**config.mk**
```make
export PLATFORM = ihp-sg13g2
export DESIGN_NAME = slip_link_codec
export DESIGN_NICKNAME = d
export VERILOG_FILES = /design/src/rtl/slip_pkg.sv /design/src/rtl/slip_link_codec_decoder.sv /design/src/rtl/slip_link_codec_encoder.sv /design/src/rtl/slip_link_codec.sv
export SDC_FILE = /design/constraint.sdc
export NUM_CORES = 1
export LEC_CHECK = 0
export BUFFER_PORTS_ARGS = -buffer_cell sg13g2_buf_2
export CORE_ASPECT_RATIO = 1.1
export CORE_MARGIN = 24
export CORE_UTILIZATION = 53
export CTS_BUF_LIST = sg13g2_buf_4 sg13g2_buf_8 sg13g2_buf_16
export DETAILED_ROUTE_END_ITERATION = 10
export PLACE_DENSITY = 0.84
export SLEW_MARGIN = 20
export SYNTH_ARGS = -nofsm -noshare
export SYNTH_HDL_FRONTEND = slang
export SYNTH_SLANG_ARGS = --single-unit
```
**constraint.sdc**
```tcl
create_clock -name CLK -period 1.42 [get_ports CLK]
set_clock_uncertainty 0.05 [all_clocks]
set_input_delay 0.071 -clock CLK [delete_from_list [all_inputs] [get_ports CLK]]
set_output_delay 0.071 -clock CLK [all_outputs]
set_load 0.01 [all_outputs]
```
**src/rtl/slip_pkg.sv**
```systemverilog
// slip_pkg: SLIP byte constants and FSM state types shared by the link codec.
package slip_pkg;
    localparam logic [7:0] SLIP_END     = 8'hC0;
    localparam logic [7:0] SLIP_ESC     = 8'hDB;
    localparam logic [7:0] SLIP_ESC_END = 8'hDC;
    localparam logic [7:0] SLIP_ESC_ESC = 8'hDD;

    typedef enum logic [2:0] {TX_IDLE, TX_FETCH, TX_SEND, TX_SEND2, TX_SENDEND} tx_state_t;
    typedef enum logic [1:0] {RX_IDLE, RX_FETCH, RX_DEC} rx_state_t;

    function automatic logic needs_esc(input logic [7:0] b);
        return (b == SLIP_END) || (b == SLIP_ESC);
    endfunction
endpackage

```
**src/rtl/slip_link_codec_decoder.sv**
```systemverilog
// slip_decoder: RX SLIP deframing; strips END/ESC, drops frames after a bad escape, counts frames and errors.
module slip_decoder
    import slip_pkg::*;
#(
    parameter int ERR_W = 8,
    parameter int FRM_W = 16
) (
    input  logic             clk,
    input  logic             rst_n,
    input  logic             i_en,
    input  logic             i_rdempty,
    input  logic [7:0]       i_rddata,
    output logic             o_rden,
    input  logic             i_wrfull,
    output logic             o_wren,
    output logic [7:0]       o_wrdata,
    output logic [FRM_W-1:0] o_frames,
    output logic [ERR_W-1:0] o_errs
);
    rx_state_t        r_state;
    logic [7:0]       r_byte;
    logic             r_esc;
    logic             r_drop;
    logic             r_cnt;
    logic             r_run;
    logic [FRM_W-1:0] r_frames;
    logic [ERR_W-1:0] r_errs;
    logic             w_is_end;
    logic             w_esc_ok;
    logic             w_need_wr;
    logic             w_dec;
    logic             w_wr;

    assign w_is_end  = (r_byte == SLIP_END);
    assign w_esc_ok  = (r_byte == SLIP_ESC_END) || (r_byte == SLIP_ESC_ESC);
    assign w_need_wr = !w_is_end && !r_drop && (r_esc ? w_esc_ok : (r_byte != SLIP_ESC));
    // DEC stalls only when it actually has a byte to write into a full FIFO.
    assign w_dec     = (r_state == RX_DEC) && !(w_need_wr && i_wrfull);
    assign w_wr      = w_dec && w_need_wr;
    assign o_wren    = w_wr;
    assign o_wrdata  = !w_wr ? 8'h00 : !r_esc ? r_byte : (r_byte == SLIP_ESC_END) ? SLIP_END : SLIP_ESC;
    assign o_rden    = r_run && (r_state == RX_IDLE) && i_en && !i_rdempty;
    assign o_frames  = r_frames;
    assign o_errs    = r_errs;

    always_ff @(posedge clk or negedge rst_n) begin
        if (!rst_n) begin
            r_state  <= RX_IDLE;
            r_byte   <= 8'h00;
            r_esc    <= 1'b0;
            r_drop   <= 1'b0;
            r_cnt    <= 1'b0;
            r_run    <= 1'b0;
            r_frames <= '0;
            r_errs   <= '0;
        end else begin
            r_run <= 1'b1;
            case (r_state)
                RX_IDLE: if (o_rden) r_state <= RX_FETCH;
                RX_FETCH: begin
                    r_byte  <= i_rddata;
                    r_state <= RX_DEC;
                end
                RX_DEC: begin
                    if (w_dec) begin
                        r_state <= RX_IDLE;
                        if (w_need_wr) r_cnt <= 1'b1;
                        if (w_is_end) begin
                            if (r_cnt && !r_drop) r_frames <= r_frames + 1'b1;
                            r_cnt  <= 1'b0;
                            r_esc  <= 1'b0;
                            r_drop <= 1'b0;
                        end else if (!r_drop && r_esc) begin
                            r_esc <= 1'b0;
                            if (!w_esc_ok) begin
                                r_drop <= 1'b1;
                                if (r_errs != '1) r_errs <= r_errs + 1'b1;
                            end
                        end else if (!r_drop && (r_byte == SLIP_ESC)) begin
                            r_esc <= 1'b1;
                        end
                    end
                end
                default: r_state <= RX_IDLE;
            endcase
        end
    end
endmodule

```
**src/rtl/slip_link_codec_encoder.sv**
```systemverilog
// slip_encoder: TX SLIP framing; escapes reserved bytes and closes bursts with END after an idle gap.
module slip_encoder
    import slip_pkg::*;
#(
    parameter int IDLE_CYC = 64
) (
    input  logic       clk,
    input  logic       rst_n,
    input  logic       i_en,
    input  logic       i_rdempty,
    input  logic [7:0] i_rddata,
    output logic       o_rden,
    input  logic       i_wrfull,
    output logic       o_wren,
    output logic [7:0] o_wrdata,
    output logic       o_busy
);
    localparam int CW = $clog2(IDLE_CYC + 1);

    tx_state_t     r_state;
    logic [7:0]    r_byte;
    logic          r_pending;
    logic          r_run;
    logic [CW-1:0] r_idle;
    logic          w_fetch;
    logic          w_end_due;
    logic          w_put;

    // r_run keeps the read strobe low while reset is held and for the first edge after it.
    assign w_fetch   = r_run && (r_state == TX_IDLE) && i_en && !i_rdempty;
    assign w_end_due = r_pending && (r_idle == CW'(IDLE_CYC - 1));
    assign w_put     = !i_wrfull && ((r_state == TX_SEND) || (r_state == TX_SEND2) || (r_state == TX_SENDEND));
    assign o_rden    = w_fetch;
    assign o_wren    = w_put;
    assign o_busy    = (r_state != TX_IDLE) || r_pending;
    assign o_wrdata  = !w_put                   ? 8'h00 :
                       (r_state == TX_SENDEND)  ? SLIP_END :
                       (r_state == TX_SEND2)    ? ((r_byte == SLIP_END) ? SLIP_ESC_END : SLIP_ESC_ESC) :
                       needs_esc(r_byte)        ? SLIP_ESC : r_byte;

    always_ff @(posedge clk or negedge rst_n) begin
        if (!rst_n) begin
            r_state   <= TX_IDLE;
            r_byte    <= 8'h00;
            r_pending <= 1'b0;
            r_run     <= 1'b0;
            r_idle    <= '0;
        end else begin
            r_run <= 1'b1;
            case (r_state)
                TX_IDLE: begin
                    if (w_fetch) begin
                        r_state <= TX_FETCH;
                        r_idle  <= '0;
                    end else if (w_end_due) begin
                        r_state <= TX_SENDEND;
                    end else if (r_pending) begin
                        r_idle <= r_idle + 1'b1;
                    end
                end
                TX_FETCH: begin
                    r_byte  <= i_rddata;
                    r_state <= TX_SEND;
                end
                TX_SEND: begin
                    if (w_put) begin
                        r_state <= needs_esc(r_byte) ? TX_SEND2 : TX_IDLE;
                        if (!needs_esc(r_byte)) r_pending <= 1'b1;
                    end
                end
                TX_SEND2: begin
                    if (w_put) begin
                        r_pending <= 1'b1;
                        r_state   <= TX_IDLE;
                    end
                end
                TX_SENDEND: begin
                    if (w_put) begin
                        r_pending <= 1'b0;
                        r_state   <= TX_IDLE;
                    end
                end
                default: r_state <= TX_IDLE;
            endcase
        end
    end
endmodule

```
**src/rtl/slip_link_codec.sv**
```systemverilog
// slip_link_codec: SLIP link layer between the host FIFO arbiter and the transport FIFOs.
// TX and RX paths are fully independent and share only clock, reset and enable.
module slip_link_codec
    import slip_pkg::*;
#(
    parameter int IDLE_CYC = 64,
    parameter int ERR_W    = 8,
    parameter int FRM_W    = 16
) (
    input  logic             CLK,
    input  logic             RESETn,
    input  logic             EN,
    output logic             TXI_RDEN,
    input  logic             TXI_RDEMPTY,
    input  logic [7:0]       TXI_RDDATA,
    output logic             TXO_WREN,
    input  logic             TXO_WRFULL,
    output logic [7:0]       TXO_WRDATA,
    output logic             RXI_RDEN,
    input  logic             RXI_RDEMPTY,
    input  logic [7:0]       RXI_RDDATA,
    output logic             RXO_WREN,
    input  logic             RXO_WRFULL,
    output logic [7:0]       RXO_WRDATA,
    output logic [FRM_W-1:0] FRAMES_RX,
    output logic [ERR_W-1:0] ERR_CNT,
    output logic             TX_BUSY
);
    slip_encoder #(.IDLE_CYC(IDLE_CYC)) u_enc (
        .clk       (CLK),
        .rst_n     (RESETn),
        .i_en      (EN),
        .i_rdempty (TXI_RDEMPTY),
        .i_rddata  (TXI_RDDATA),
        .o_rden    (TXI_RDEN),
        .i_wrfull  (TXO_WRFULL),
        .o_wren    (TXO_WREN),
        .o_wrdata  (TXO_WRDATA),
        .o_busy    (TX_BUSY)
    );

    slip_decoder #(.ERR_W(ERR_W), .FRM_W(FRM_W)) u_dec (
        .clk       (CLK),
        .rst_n     (RESETn),
        .i_en      (EN),
        .i_rdempty (RXI_RDEMPTY),
        .i_rddata  (RXI_RDDATA),
        .o_rden    (RXI_RDEN),
        .i_wrfull  (RXO_WRFULL),
        .o_wren    (RXO_WREN),
        .o_wrdata  (RXO_WRDATA),
        .o_frames  (FRAMES_RX),
        .o_errs    (ERR_CNT)
    );
endmodule
```
Word level (Yosys, flattened, before mapping)
Cells that the tools add are included.
Storage, ports and cells
  word-level logic and storage cells: 121
  register bits: 57
  output and inout port bits: 45
  input bits: 23
Operators by class
  reduce and logical (&&, ||, !) cells: 45
  bitwise logic cells: 2
  muxes and demuxes: 34
  $add $sub $neg: 3
  equality and inequality tests: 25
Operator list (count)
  $eq A8 B8 Y1 const B: 6
  $mux W8: 6
  $mux W7: 3
  $add A16 B1 Y16 const B: 1
  $logic_and A1 B1 Y1: 16
  $ne A8 B8 Y1 const B: 2
  $mux W1: 14
  $mux W3: 4
  $ne A2 B1 Y1 const B: 6
  $pmux W3 S4: 1
  $reduce_and A3 Y1: 4
  $reduce_bool A3 Y1: 3
  $add A8 B1 Y8 const B: 1
  $reduce_and A4 Y1: 2
  $add A7 B1 Y7 const B: 1
  $eq A7 B6 Y1 const B: 1
  $eq A3 B2 Y1 const B: 2
  $logic_not A1 Y1: 6
  $mux W2: 3
  $ne A2 B2 Y1 const B: 3
  $pmux W2 S3: 1
  $reduce_and A6 Y1: 1
  $reduce_bool A2 Y1: 3
  $logic_or A1 B1 Y1: 5
  other kinds (13): 14

Logic depth before layout (Yosys ltp)
Gate-level depths: netlist (run 1).
  depth in word-level cells: 9
  depth in mapped cells: 7
  mapped depth without buffers: 6

Cells and area by module
From an unflattened synthesis (run 1), not the netlist that was laid out.
Unflattened totals
  cell total of the unflattened synthesis: 296
  area total of the unflattened synthesis: 5265.3 um2
Modules (own cells, without submodules)
  slip_decoder: sequential area each 1861.6 um2, times used 1, cells an instance 173, area an instance 3276.7 um2
  slip_encoder: sequential area each 979.8 um2, times used 1, cells an instance 123, area an instance 1988.5 um2

Least setup slack after synthesis (run 1)
OpenSTA, ideal clock, no wires.
  kind: register -> register
  start point: register u_dec.r_byte[5]
  end point: register u_dec.r_frames[10] (netlist: u_dec.o_frames[10])
  library setup time: 123 ps
  clock period less this slack: 1275 ps
  buffers on the path: 1
  arrival time: 1102 ps
  stages on the path, launching flop included: 7
  slack: 145 ps
  required time: 1247 ps
  path through: dfrbpq_1 nand3b_1 nor4_2 and4_1 buf_8 nand4_1 xnor2_1
Between the ends
  cells in the longest elaborated chain, start to end: 8
  elaborated cells on any way between the ends: 13
  classes of those cells: eq/ne: 4; mux: 1; reduce/logical: 8
Ends and longest elaborated chain
  start: declaration: RTL line slip_link_codec_decoder.sv:21  | logic [7:0] r_byte;
  start signal: assignment: RTL line slip_link_codec_decoder.sv:61  | r_byte <= i_rddata;
  $eq A8 B8 Y1 (on tied branches): RTL line slip_link_codec_decoder.sv:35, slip_link_codec_decoder.sv:34
  $logic_or A1 B1 Y1 or $logic_not A1 Y1 (tied branches): RTL line slip_link_codec_decoder.sv:35, slip_link_codec_decoder.sv:36
  $mux W1 or $logic_and A1 B1 Y1 (tied branches): RTL line slip_link_codec_decoder.sv:36  | assign w_need_wr = !w_is_end && !r_drop && (r_esc ? w_esc_ok : (r_byte != SLIP_ESC));
  $logic_and A1 B1 Y1: RTL line slip_link_codec_decoder.sv:36
  $logic_and A1 B1 Y1: RTL line slip_link_codec_decoder.sv:38  | assign w_dec = (r_state == RX_DEC) && !(w_need_wr && i_wrfull);
  $logic_not A1 Y1: RTL line slip_link_codec_decoder.sv:38
  $logic_and A1 B1 Y1: RTL line slip_link_codec_decoder.sv:38
  $reduce_and A4 Y1 (no source line) (*)
  end signal: assignment: RTL line slip_link_codec_decoder.sv:69  | if (r_cnt && !r_drop) r_frames <= r_frames + 1'b1;
  end: declaration: RTL line slip_link_codec_decoder.sv:26  | logic [FRM_W-1:0] r_frames;
Mark *: on every way between the ends. The rest lies on a longest branch, timed or not.
A chain may end at the register's enable or synchronous reset.

Worst setup path in the final report (run 1)
  start point: register u_dec.r_byte[5]
  end point: output port RXO_WRDATA[5]
Between the ends
  cells in the longest elaborated chain, start to end: 9
  elaborated cells on any way between the ends: 15
  classes of those cells: eq/ne: 4; mux: 3; reduce/logical: 8
Ends and longest elaborated chain
  $eq A8 B8 Y1 (on tied branches): RTL line slip_link_codec_decoder.sv:35, slip_link_codec_decoder.sv:34
  $logic_or A1 B1 Y1 or $logic_not A1 Y1 (tied branches): RTL line slip_link_codec_decoder.sv:35, slip_link_codec_decoder.sv:36
  $mux W1 or $logic_and A1 B1 Y1 (tied branches): RTL line slip_link_codec_decoder.sv:36
  $logic_and A1 B1 Y1: RTL line slip_link_codec_decoder.sv:36
  $logic_and A1 B1 Y1: RTL line slip_link_codec_decoder.sv:38
  $logic_not A1 Y1: RTL line slip_link_codec_decoder.sv:38
  $logic_and A1 B1 Y1: RTL line slip_link_codec_decoder.sv:38
  $logic_and A1 B1 Y1: RTL line slip_link_codec_decoder.sv:39  | assign w_wr = w_dec && w_need_wr;
  $mux W8 (*): RTL line slip_link_codec_decoder.sv:41  | assign o_wrdata = !w_wr ? 8'h00 : !r_esc ? r_byte : (r_byte == SLIP_ESC_END) ? SLIP_END : SLIP_ESC;
  end: declaration: RTL line slip_link_codec.sv:24  | output logic [7:0] RXO_WRDATA,
Marks and branches as above.

==> metrics.md, run 1 <==
| Metric | Value |
|---|---|
| Run status | `complete, but fails checks` |
| Violated checks | `max-fanout violations, negative setup slack` |
| Area taken by flip-flops and latches | `2820 um2` |
| Worst hold endpoint | `u_enc.r_state[2]` |
| Total Routing Usage GR | `7.47%` |
| Multiplexer share of the synthesized area | `3.48%` |
| Footprint of the multi-input gates | `2340 um2` |
| Worst slack at placement | `45.9 ps` |
| Combinational family with the most area after synthesis | `simple AND/OR/NAND/NOR gates` |
| 1st-iter DRT viols | `172` |
| Leakage power | `183 nW` |
| Maximum resistive drop on vdd | `between 7000 and 8000 uV` |
| Share of power burned in combinational logic | `17.5%` |
| Metal2 routed wirelength after detailed routing | `7.05 mm` |
| Effective utilization at floorplan | `56.6%` |
| Number of cells on the worst reg-to-reg path | `13` |
| RSZ-0062 raised after global routing | `true` |
| Reg-to-Reg End | `u_dec.r_state[1]` |
| Number of tapcells | `0` |
| Post-route worst setup slack | `-312 ps` |
| Ratio of cells with drive above 1 in the final layout | `30.7%` |
| Maximum number of pins on one net before global-route repair | `17` |
| Sequence of cells on the critical path | `nand3b_1, or4_1, a221oi_1, buf_1, or3_2, inv_4, and2_1, buf_2` |
| Number of iterations in the first detailed-routing pass | `4` |
| Power density over the cells | `823 nW/um2` |
| First-pass GRT wire length | `about 18 mm` |
| GRT Residual Overflow | `0` |
| Most frequent cell after synthesis | `sg13g2_dfrbpq_1` |
| Final-report setup violation count | `9` |
| Antenna Cells | `0` |
| Worst flop-to-flop path startpoint | `u_dec.r_byte[5]` |
| Critical path capture point type | `output pin` |
| Synthesized area per cell | `17.5 um2` |
| Cell class contributing the biggest share of worst-path delay | `simple AND/OR/NAND/NOR gates` |
| Fillcell total | `303` |
| Worst max-slew margin expressed relative to the limit | `85.8%` |
| Growth of design area from synthesis to finish | `44.9%` |
| Highest fanout seen on the critical path | `6` |
| PortBufs | `67` |
| Period Utilization, post-route | `122%` |
| Via count of the first global-routing pass | `2683` |
| Most common flop cell mapped by yosys | `sg13g2_dfrbpq_1` |
| Final design utilization | `82.0%` |
| Achievable clock frequency | `577 MHz` |
| CTS buffer count | `17` |
| CTS tree | `built` |
| Average detailed-routed wire length per instance | `25.1 um` |
| Top Ports | `68` |
| Cell area after synthesis | `5260 um2` |
| Area share of and/or/nand/nor cells after synthesis | `between 20% and 30%` |
| Proportion of synthesized chip area in sequential cells | `53.1%` |
| Top cells by count, synth | `sg13g2_dfrbpq_1, sg13g2_nand2_1, sg13g2_inv_1, sg13g2_xnor2_1` |
| Post-route setup TNS | `-2390 ps` |
| Count of synthesis-stage warnings from yosys | `1` |
| Distinct cells, synth | `35` |
| Pins over their fanout limit | `1` |
| Most area-hungry cell type in the Yosys netlist | `sg13g2_dfrbpq_1` |
| Xor/xnor share of the synthesized area | `7.72%` |
| Sequential power share | `45.3%` |
| Arrival time reported for the critical path endpoint | `1610 ps` |
| Number of pins with negative max-slew slack in the final report | `0` |
| Residual DRC | `0` |
| Final RePlAce weighted congestion | `0.525` |
| Clock Pin Slew Worst Setup and Hold Paths | `30 ps` |
| Clock network fraction of design power | `37.2%` |
| Depth of the CTS H-tree | `4` |
| DRT antenna net count | `0` |
| Total Nets Final | `493` |
| Delay of the slowest cell on the worst path | `220 ps` |
| Die extent in y | `153 um` |
| Routed Metal4 length | `502 um` |
| Horiz. Die Dim | `143 um` |
| Detailed-route vias per instance | `5.80` |
| Largest buffer count on any clock path | `2` |
| Slew at the pin closest to its max-slew limit | `356 ps` |
| Top cells by area in the synthesized netlist | `sg13g2_dfrbpq_1, sg13g2_xnor2_1, sg13g2_nand2_1` |
| Latest clock arrival within the worst-skew pair | `450 ps` |
| Core box area | `between 9000 and 10000 um2` |
| WL Metal3 | `approximately 4.4 mm` |
| CP Data Required Time | `approximately 1300 ps` |
| Critical path launch point type | `flop` |
| CTS Root Buffer Type | `sg13g2_buf_4` |
| Cell-internal power | `4.91 mW` |
| Count of final hold-check violations | `0` |
| Full die area | `21800 um2` |
| Buf/Inv on CP | `3` |
| Switching power total | `1.36 mW` |
| Total routed wirelength | `11.9 mm` |
| Top cell type's share of synthesized area | `53.1%` |
| Std cell rows | `26` |
| Clk sink count | `57` |
| Count of non-filler cells in the finished layout | `475` |
| Post-Syn Nets | `323` |
| Number of antenna violations at the first check in global routing | `0` |
| Cells after DPL | `390` |
| Complex-gate fraction of the synthesized area | `6.51%` |
| HP Class | `in2reg` |
| WHS Path Cells | `5` |
| Sum of net half-perimeters after detailed placement | `just under 8 mm` |
| Minimum clock period after layout | `about 1700 ps` |
| Via Count | `2754` |
| CP max stage cell | `sg13g2_or4_1` |
| Switching part of the total | `about 22%` |
| Worst Min Path Start | `TXI_RDEMPTY` |
| Synth Instances | `300` |
| Highest metal layer with signal wires | `Metal4` |
| Reg-to-reg setup timing slack | `-170 ps` |
| Post-synthesis sequential element count | `57` |
| Total of max-cap violations | `0` |
| Worst Setup Path Type | `reg2out` |
worst max path at each step:
stage / end / depth (start not counted) / start / slack, ps
after floorplan: u_dec.o_frames[10] / 6 / u_dec.r_byte[5] / 140
after global placement: RXO_WRDATA[5] / 7 / u_dec.r_byte[5] / 100
after detailed placement: RXO_WRDATA[5] / 7 / u_dec.r_byte[5] / 50
after CTS: RXO_WRDATA[5] / 7 / u_dec.r_byte[5] / -230
after global routing: RXO_WRDATA[5] / 8 / u_dec.r_byte[5] / -410
final: RXO_WRDATA[5] / 8 / u_dec.r_byte[5] / -310
cells by family after synthesis:
group | after synthesis
buffers and inverters | 30
AND/OR/NAND/NOR | 139
XOR/XNOR | 28
flip-flops | 57
other | 1
multiplexers | 10
AO/OA/AOI/OAI | 35
power groups by stage:
stage               Clock (mW)  Combinational (mW)  Sequential, mW
floorplan                    0               0.570            2.77
global placement             0               0.811            2.80
detailed placement           0               0.834            2.81
CTS                       2.36               0.994            2.81
global route              2.44                1.20            2.88
finish                    2.33                1.10            2.84
final cells by class:
cell class	instances	area share, %
clock buffers	17	9.71
clock inverters	7	0.500
inverters	23	1.76
multi-input cells	212	30.7
flip-flops and latches	57	37.0
tie cells	1	0.0952
repair buffers	158	20.2
registers in the layout, indices dropped and copies added, names as in the netlist, 2 cells and up:
name and cells:
u_dec.r_state 2, u_enc.r_idle 7, u_enc.r_state 3, u_dec.o_errs 8, u_dec.o_frames 16, u_enc.r_byte 8
u_dec.r_byte 8
repair_timing:
| item | 4_1_cts | 5_1_grt |
|---|---|---|
| endpoints found under the hold margin | 32 | 0 |
| hold buffers | 24 | 0 |
| endpoints found under the setup margin | 16 | 31 |
| pin swaps | 8 | 23 |
| gates resized for setup | 13 | 40 |
| setup buffers | 26 | 18 |
worst reg2reg max path, stage by stage (launching register included):
cell and delay (ps):
sg13g2_dfrbpq_2 190, sg13g2_nand3b_1 130, sg13g2_or4_1 220, sg13g2_a221oi_1 180, sg13g2_buf_1 110, sg13g2_buf_1 70, sg13g2_buf_2 70, sg13g2_buf_2 70
sg13g2_buf_2 70, sg13g2_buf_2 60, sg13g2_buf_2 60, sg13g2_buf_2 60, sg13g2_nor3_1 40, sg13g2_or2_1 100
per-layer routing:
metal | global-route usage (%) | vias up
Metal5 | 0 | -
Metal4 | 0.227 | 0
Metal3 | 10.0 | 95
Metal2 | 20.7 | 1226
Metal1 | - | 1433
metrics by stage:
| step | power (mW) | cell area (um2) | hold slack [ps] |
|---|---|---|---|
| 5_1_grt | 6.53 | 7620 | 17.9 |
| 4_1_cts | 6.16 | 7420 | 14.0 |
| 3_3_place_gp | 3.61 | 6010 | 155 |
| 3_5_place_dp | 3.65 | 6010 | 164 |
| 6_report | 6.27 | 7620 | 33.2 |
| 2_1_floorplan | 3.34 | 5260 | 81.1 |
cell usage in the layout (no fill, tap or decap), types with 2 or more instances in the layout:
master and n:
sg13g2_buf_16 16, sg13g2_nand3_1 12, sg13g2_or3_2 2, sg13g2_dfrbpq_2 15, sg13g2_mux2_1 9, sg13g2_buf_1 46, sg13g2_nand4_1 9, sg13g2_o21ai_1 15
sg13g2_nand2_1 27, sg13g2_a21o_1 3, sg13g2_and2_1 7, sg13g2_buf_2 86, sg13g2_xor2_1 6, sg13g2_a21oi_1 10, sg13g2_nor4_2 3, sg13g2_xnor2_1 22
sg13g2_nor3_1 13, sg13g2_and4_1 8, sg13g2_or2_2 2, sg13g2_nor4_1 6, sg13g2_nor2b_1 5, sg13g2_dlygate4sd3_1 23, sg13g2_nand2b_1 5, sg13g2_or4_1 2
sg13g2_a22oi_1 5, sg13g2_inv_1 27, sg13g2_buf_4 3, sg13g2_and3_1 4, sg13g2_inv_2 2, sg13g2_nor2_1 17, sg13g2_nor3_2 5, sg13g2_nor2b_2 2
sg13g2_nand2_2 2, sg13g2_nand3b_1 2, sg13g2_dfrbpq_1 42
Power figures use the tool's default switching activity.
==> inputs of run 2 (changes only) <==
PLACE_DENSITY = 0.79   (was 0.84)
SETUP_SLACK_MARGIN = 0.3   (was unset)
==> run 2 against run 1 <==
Against the previous run: the run still ends with max-fanout violations, negative setup slack unresolved; combinational power increased by 39%; die area is the same; wire length up 30%; total power is 8.4% higher; clock-buffer cell count stayed put; setup slack got worse by 150 ps; critical path depth up 8; fmax decreased by 8.0%; global-route usage grew 1.0 points; sequential power is essentially flat.
==> metrics.md, run 2 (synthesis gave the netlist of run 1 again) <==
| Metric | Value |
|---|---|
| Depth of the CTS H-tree | `4 (unchanged)` |
| Average detailed-routed wire length per instance | `29.8 um (+19%)` |
| CTS buffer count | `17 (unchanged)` |
| Number of pins with negative max-slew slack in the final report | `0 (unchanged)` |
| Highest fanout seen on the critical path | `2 (-4)` |
| Fillcell total | `242 (-20%)` |
| Maximum resistive drop on vdd | `13000 uV (+82%)` |
| Run status | `complete, but fails checks` |
| Period Utilization, post-route | `133% (+11 points)` |
| Footprint of the multi-input gates | `2560 um2 (+9.4%)` |
| Worst Setup Path Type | `reg2reg` |
| Core box area | `9290 um2 (unchanged)` |
| DRT antenna net count | `0 (unchanged)` |
| Final-report setup violation count | `30 (+21)` |
| 1st-iter DRT viols | `290 (+69%)` |
| Maximum number of pins on one net before global-route repair | `17 (unchanged)` |
| Sum of net half-perimeters after detailed placement | `7.98 mm (+0.36%)` |
| HP Class | `in2reg` |
| Most frequent cells in the layout | `sg13g2_buf_2, sg13g2_buf_1, sg13g2_dfrbpq_1` |
| Cells after DPL | `378 (-3.1%)` |
| Clock Pin Slew Worst Setup and Hold Paths | `30 ps (about the same)` |
| Number of iterations in the first detailed-routing pass | `4 (unchanged)` |
| Worst max-slew margin expressed relative to the limit | `87.0% (+1.2 points)` |
| Total routed wirelength | `15.5 mm (+30%)` |
| Clock network fraction of design power | `35.3% (-1.9 points)` |
| Number of tapcells | `0 (unchanged)` |
| Post-route setup TNS | `-5250 ps (-2870 ps)` |
| Total Routing Usage GR | `8.51% (+1.0 points)` |
| Minimum clock period after layout | `1880 ps (+150 ps)` |
| Total of max-cap violations | `0 (unchanged)` |
| Delay of the slowest cell on the worst path | `210 ps (about the same)` |
| Growth of design area from synthesis to finish | `58.5%` |
| Final RePlAce weighted congestion | `0.519 (-1.1%)` |
| CP max stage cell | `sg13g2_or4_1` |
| Achievable clock frequency | `531 MHz (-8.0%)` |
| Number of antenna violations at the first check in global routing | `0 (unchanged)` |
| Std cell rows | `26 (unchanged)` |
| Die extent in y | `153 um (unchanged)` |
| Post-route worst setup slack | `-462 ps (-150 ps)` |
| Cell-internal power | `5.18 mW (+5.3%)` |
| Count of final hold-check violations | `0 (unchanged)` |
| Final design utilization | `89.7% (+7.7 points)` |
| Sequence of cells on the critical path | `nand3b_1, or4_1, a221oi_1, buf_1, buf_2, buf_2, buf_2, buf_2, buf_1, buf_1, buf_1, buf_1, buf_1, buf_2, nor3_2, or2_1` |
| Switching part of the total | `23.9% (+2.2 points)` |
| Power density over the cells | `816 nW/um2 (-0.89%)` |
| Final design area excluding fillers | `8340 um2 (+9.4%)` |
| Clk sink count | `57 (unchanged)` |
| Arrival time reported for the critical path endpoint | `2170 ps (+560 ps)` |
| Area taken by flip-flops and latches | `2820 um2 (+0.13%)` |
| CTS tree | `built` |
| Slew at the pin closest to its max-slew limit | `325 ps (-30.3 ps)` |
| Horiz. Die Dim | `143 um (unchanged)` |
| CTS Root Buffer Type | `sg13g2_buf_4` |
| Share of power burned in combinational logic | `22.4% (+4.9 points)` |
| Via Count | `3250 (+18%)` |
| Largest buffer count on any clock path | `2 (unchanged)` |
| Latest clock arrival within the worst-skew pair | `450 ps (about the same)` |
| Cell type with the highest occurrence count on the critical path | `sg13g2_buf_1` |
| Pins over their fanout limit | `1 (unchanged)` |
| RSZ-0062 raised after global routing | `true` |
| Ratio of cells with drive above 1 in the final layout | `39.3% (+8.6 points)` |
| Most frequent standard cell in the layout excluding fill and tap cells | `sg13g2_buf_2` |
| CP Data Required Time | `1710 ps (+410 ps)` |
| Via count of the first global-routing pass | `3001 (+12%)` |
| Count of non-filler cells in the finished layout | `519 (+9.3%)` |
| Antenna Cells | `0 (unchanged)` |
| Sequential power share | `42.3% (-3.0 points)` |
| GRT Residual Overflow | `0 (unchanged)` |
| Leakage power | `153 nW (-17%)` |
| Full die area | `21800 um2 (unchanged)` |
| PortBufs | `67 (unchanged)` |
| Critical path capture point type | `flop` |
| Critical path launch point type | `flop` |
| Number of flip-flops in the largest register | `16 (unchanged)` |
| Detailed-route vias per instance | `6.26 (+8.0%)` |
| Total Nets Final | `529 (+7.3%)` |
| First-pass GRT wire length | `20.5 mm (+13%)` |
| Switching power total | `1.63 mW (+20%)` |
| Top Ports | `68 (unchanged)` |
| Effective utilization at floorplan | `56.6% (unchanged)` |
| Violated checks | `max-fanout violations, negative setup slack` |
| Residual DRC | `0 (unchanged)` |
| Instance area after placement | `5940 um2 (-1.2%)` |
-- run 2: path summary, 6_finish.rpt --
path | start | endpoint | slack [ps] | cells after the start
max | u_dec.r_byte[5] | u_dec.r_state[1] | -460 | 16
min | TXI_RDDATA[4] | u_enc.r_byte[4] | 110 | 4
max reg2reg | u_dec.r_byte[5] | u_dec.r_state[1] | -460 | 16
min reg2reg | u_dec.o_frames[15] | u_dec.o_frames[15] | 240 | 1
max in group asynchronous | RESETn | u_dec.o_frames[6] | 610 | 4
min in group asynchronous | RESETn | u_dec.o_errs[0] | 170 | 2
-- run 2: layout make-up --
type	instances	area share [%]
Clock buffer	17	8.88
Clock inverter	15	0.979
Inverter	23	1.70
Multi-Input combinational cell	212	30.7
Sequential cell	57	33.9
Tie cell	1	0.0870
Timing Repair Buffer	194	23.8
-- run 2: routing by layer --
| layer | wire length [um] | share of wire (%) | up-vias | global-route usage [%] |
|---|---|---|---|---|
| Metal1 | - | - | 1518 | - |
| Metal2 | 8650 | 56 | 1514 | 23.9 |
| Metal3 | 5370 | 35 | 218 | 11.3 |
| Metal4 | 1450 | 9.4 | 0 | 0.165 |
| Metal5 | 0 | 0 | - | 0 |
-- run 2: stage by stage --
stage               hold slack (ps)  setup WS (ps)  total power [mW]
floorplan                      81.1            183              3.34
global placement                152           64.1              3.61
detailed placement              162           8.48              3.65
CTS                           -17.3           -280              6.42
global route                   91.9           -560              7.07
finish                          107           -462              6.80
-- run 2: power by group through the flow --
stage / registers [mW] / clock network, mW / logic, mW
floorplan: 2.77 / 0 / 0.573
global placement: 2.81 / 0 / 0.802
detailed placement: 2.82 / 0 / 0.824
CTS: 2.84 / 2.41 / 1.16
global route: 2.90 / 2.53 / 1.64
finish: 2.87 / 2.40 / 1.53
-- run 2: critical path, delay by kind of cell (launching register included) --
kind,cells,cell delay (ps)
buf+inv,11,860
compound gates,1,180
simple gates,4,490
flops,1,190
-- run 2: timing repair --
item,4_1_cts,5_1_grt
hold buffers,24,0
pin swaps,43,35
resized for setup,74,42
endpoints found under the hold margin,40,0
setup buffers,51,34
setup endpoints to repair,49,66
==> inputs of run 3 (changes only) <==
SYNTH_HIERARCHICAL = 1   (was unset)
==> run 3 against run 2 <==
Against the previous run: the flow still finishes with violations (max-fanout violations, negative setup slack); final area shrank 3.5%; non-clock buffer count shrank 9; final cell count shrank 1.9%; hold slack lost 1.3 ps; setup slack gained 280 ps; area after synthesis is essentially flat; first-iteration DRC count shrank 8.6%.
==> metrics.md, run 3 <==
| Metric | Value |
|---|---|
| CP max stage cell | `sg13g2_dfrbpq_2` |
| Multiplexer share of the synthesized area | `4.20% (+0.72 points)` |
| DRT antenna net count | `0 (unchanged)` |
| Detailed-route vias per instance | `6.00 (-4.2%)` |
| CTS Root Buffer Type | `sg13g2_buf_4` |
| Growth of design area from synthesis to finish | `52.8%` |
| Sequence of cells on the critical path | `nor4_2, nand2b_1, buf_1, buf_1, buf_1, buf_1, buf_1, buf_1, buf_1, buf_1, buf_2, nand3_1, nand2_1, mux2_1` |
| Footprint of the multi-input gates | `2480 um2 (-3.2%)` |
| Minimum clock period after layout | `1610 ps (-277 ps)` |
| Via count of the first global-routing pass | `2809 (-6.4%)` |
| Sum of net half-perimeters after detailed placement | `7.69 mm (-3.7%)` |
| Total Routing Usage GR | `7.81% (-0.70 points)` |
| Arrival time reported for the critical path endpoint | `1890 ps (-280 ps)` |
| Total routed wirelength | `13.3 mm (-14%)` |
| Area share of and/or/nand/nor cells after synthesis | `24.4% (-0.71 points)` |
| Highest metal layer with signal wires | `Metal4` |
| RSZ-0062 raised after global routing | `true` |
| Final RePlAce weighted congestion | `0.534 (+3.0%)` |
| Proportion of synthesized chip area in sequential cells | `54.0% (+0.89 points)` |
| Cell area after synthesis | `5270 um2 (about the same)` |
| Complex-gate fraction of the synthesized area | `8.03% (+1.5 points)` |
| Residual DRC | `0 (unchanged)` |
| Maximum resistive drop on vdd | `6810 uV (-48%)` |
| Run status | `complete, but fails checks` |
| First-pass GRT wire length | `19.0 mm (-7.2%)` |
| Clock Pin Slew Worst Setup and Hold Paths | `40 ps (about the same)` |
| Worst Setup Path Type | `reg2reg` |
| Critical path launch point type | `flop` |
| Routed Metal4 length | `887 um (-39%)` |
| Depth of the CTS H-tree | `4 (unchanged)` |
| HP Class | `in2reg` |
| Total of max-cap violations | `0 (unchanged)` |
| Power density over the cells | `781 nW/um2 (-4.3%)` |
| Violated checks | `max-fanout violations, negative setup slack` |
| Total Nets Final | `519 (-1.9%)` |
| Synthesized area per cell | `17.8 um2 (+1.4%)` |
| Xor/xnor share of the synthesized area | `6.34% (-1.4 points)` |
| Count of final hold-check violations | `0 (unchanged)` |
| Antenna Cells | `0 (unchanged)` |
| CTS tree | `built` |
| Horiz. Die Dim | `143 um (about the same)` |
| PortBufs | `67 (unchanged)` |
| Post-Syn Nets | `319 (-1.2%)` |
| Via Count | `3053 (-6.1%)` |
| Clk sink count | `58 (+1.8%)` |
| Post-route worst setup slack | `-185 ps (+277 ps)` |
| Cell type with the highest occurrence count on the critical path | `sg13g2_buf_1` |
| Average detailed-routed wire length per instance | `26.1 um (-12%)` |
| Most area-hungry cell type in the Yosys netlist | `sg13g2_dfrbpq_1` |
| Leakage power | `186 nW (+21%)` |
| Number of pins with negative max-slew slack in the final report | `0 (unchanged)` |
| Top Ports | `68 (unchanged)` |
| Latest clock arrival within the worst-skew pair | `450 ps (about the same)` |
| Pins over their fanout limit | `1 (unchanged)` |
| Most frequent cell after synthesis | `sg13g2_dfrbpq_1` |
| Number of tapcells | `0 (unchanged)` |
| Count of synthesis-stage warnings from yosys | `5 (+4)` |
| Cells after DPL | `378 (unchanged)` |
| Std cell rows | `27 (+3.8%)` |
| Distinct cells, synth | `36 (+2.9%)` |
| Fillcell total | `298 (+23%)` |
| Achievable clock frequency | `623 MHz (+17%)` |
| Combinational family with the most area after synthesis | `simple AND/OR/NAND/NOR gates` |
| Maximum number of pins on one net before global-route repair | `17 (unchanged)` |
| Highest fanout seen on the critical path | `3 (+1)` |
| Effective utilization at floorplan | `54.6% (-2.1 points)` |
| 1st-iter DRT viols | `265 (-8.6%)` |
| Metal2 routed wirelength after detailed routing | `7.41 mm (-14%)` |
| Top cells by area in the synthesized netlist | `sg13g2_dfrbpq_1, sg13g2_xnor2_1, sg13g2_nand2_1` |
| Top cells by count, synth | `sg13g2_dfrbpq_1, sg13g2_nand2_1, sg13g2_a21oi_1, sg13g2_xnor2_1, sg13g2_inv_1` |
| Number of antenna violations at the first check in global routing | `0 (unchanged)` |
| WL Metal3 | `5.00 mm (-6.9%)` |
| Count of non-filler cells in the finished layout | `509 (-1.9%)` |
| Slew at the pin closest to its max-slew limit | `323 ps (-2.24 ps)` |
| Number of flip-flops in the largest register | `16 (unchanged)` |
| Period Utilization, post-route | `113% (-20 points)` |
| Final-report setup violation count | `17 (-43%)` |
| GRT Residual Overflow | `0 (unchanged)` |
| Worst slack at placement | `109 ps (+101 ps)` |
| Worst max-slew margin expressed relative to the limit | `87.1% (+0.089 points)` |
| Ratio of cells with drive above 1 in the final layout | `33.8% (-5.5 points)` |
| Die extent in y | `153 um (about the same)` |
| CTS buffer count | `17 (unchanged)` |
| Post-synthesis sequential element count | `58 (+1.8%)` |
| Full die area | `21800 um2 (about the same)` |
| Largest buffer count on any clock path | `2 (unchanged)` |
| CP Data Required Time | `1700 ps (about the same)` |
| Number of iterations in the first detailed-routing pass | `4 (unchanged)` |
| Final Power | `6.28 mW (-7.7%)` |
| Top cell type's share of synthesized area | `54.0% (+0.89 points)` |
| Area taken by flip-flops and latches | `2870 um2 (+1.7%)` |
| Synth Instances | `296 (-1.3%)` |
| Delay of the slowest cell on the worst path | `200 ps (about the same)` |
| Core box area | `9650 um2 (+3.8%)` |
| Critical path capture point type | `flop` |
| Most common flop cell mapped by yosys | `sg13g2_dfrbpq_1` |
| Most frequent cells in the layout | `sg13g2_buf_2, sg13g2_buf_1, sg13g2_dfrbpq_1` |
## run 3: per-layer routing
metal / global-route usage (%) / vias up
Metal4: 0.332 / 0
Metal1: - / 1492
Metal2: 21.4 / 1404
Metal5: 0 / -
Metal3: 10.6 / 157
## run 3: timing repair
action / in CTS / in global routing
setup buffers: 46 / 30
endpoints found under the setup margin: 49 / 58
pin swaps: 27 / 23
gates resized for setup: 39 / 34
hold endpoints to repair: 42 / 0
hold buffers: 23 / 0
## run 3: final cells by class
type	count	share of cell area [%]
Multi-Input combinational cell	215	30.8
Sequential cell	58	35.7
Timing Repair Buffer	185	21.9
Clock inverter	15	1.02
Inverter	17	1.17
Tie cell	2	0.180
Clock buffer	17	9.20
## run 3: cell families (layout without fill, tap and decap cells)
| group | count (synthesis) | in the layout |
|---|---|---|
| AND/OR/NAND/NOR | 136 | 136 |
| flip-flops | 58 | 58 |
| AO/OA/AOI/OAI | 44 | 44 |
| XOR/XNOR | 23 | 23 |
| buffers and inverters | 21 | 234 |
| multiplexers | 12 | 12 |
| other | 2 | 2 |
## run 3: through the flow
stage	TNS (ps)	hold slack [ps]	util, %	instance area (um2)
floorplan	0	81.1	-	5270
global placement	0	170	61.8	5960
detailed placement	0	159	61.8	5960
CTS	-641	90.5	79.5	7680
global route	-3630	85.4	83.3	8040
finish	-2080	106	83.3	8040
## run 3: worst max-delay path: cells and delay by family (launching register included)
kind / cells / cell delay, ps
multiplexers: 1 / 90
AND/OR/NAND/NOR: 4 / 500
buffers and inverters: 9 / 640
flip-flops: 1 / 200
## run 3: worst paths after layout
path / start / end / slack [ps] / cells after the start
max: u_enc/r_byte[4] / u_enc/r_state[0] / -190 / 14
min: TXI_RDDATA[3] / u_enc/r_byte[3] / 110 / 4
max reg2reg: u_enc/r_byte[4] / u_enc/r_state[0] / -190 / 14
min reg2reg: u_dec/o_frames[15] / u_dec/o_frames[15] / 240 / 1
max in group asynchronous: RESETn / u_enc/r_byte[6] / 670 / 4
min in group asynchronous: RESETn / u_enc/r_pending / 350 / 3
## run 3: power breakdown
part	switching [mW]	internal, mW
sequential	0.165	2.58
combinational	0.570	0.563
clock	0.657	1.75
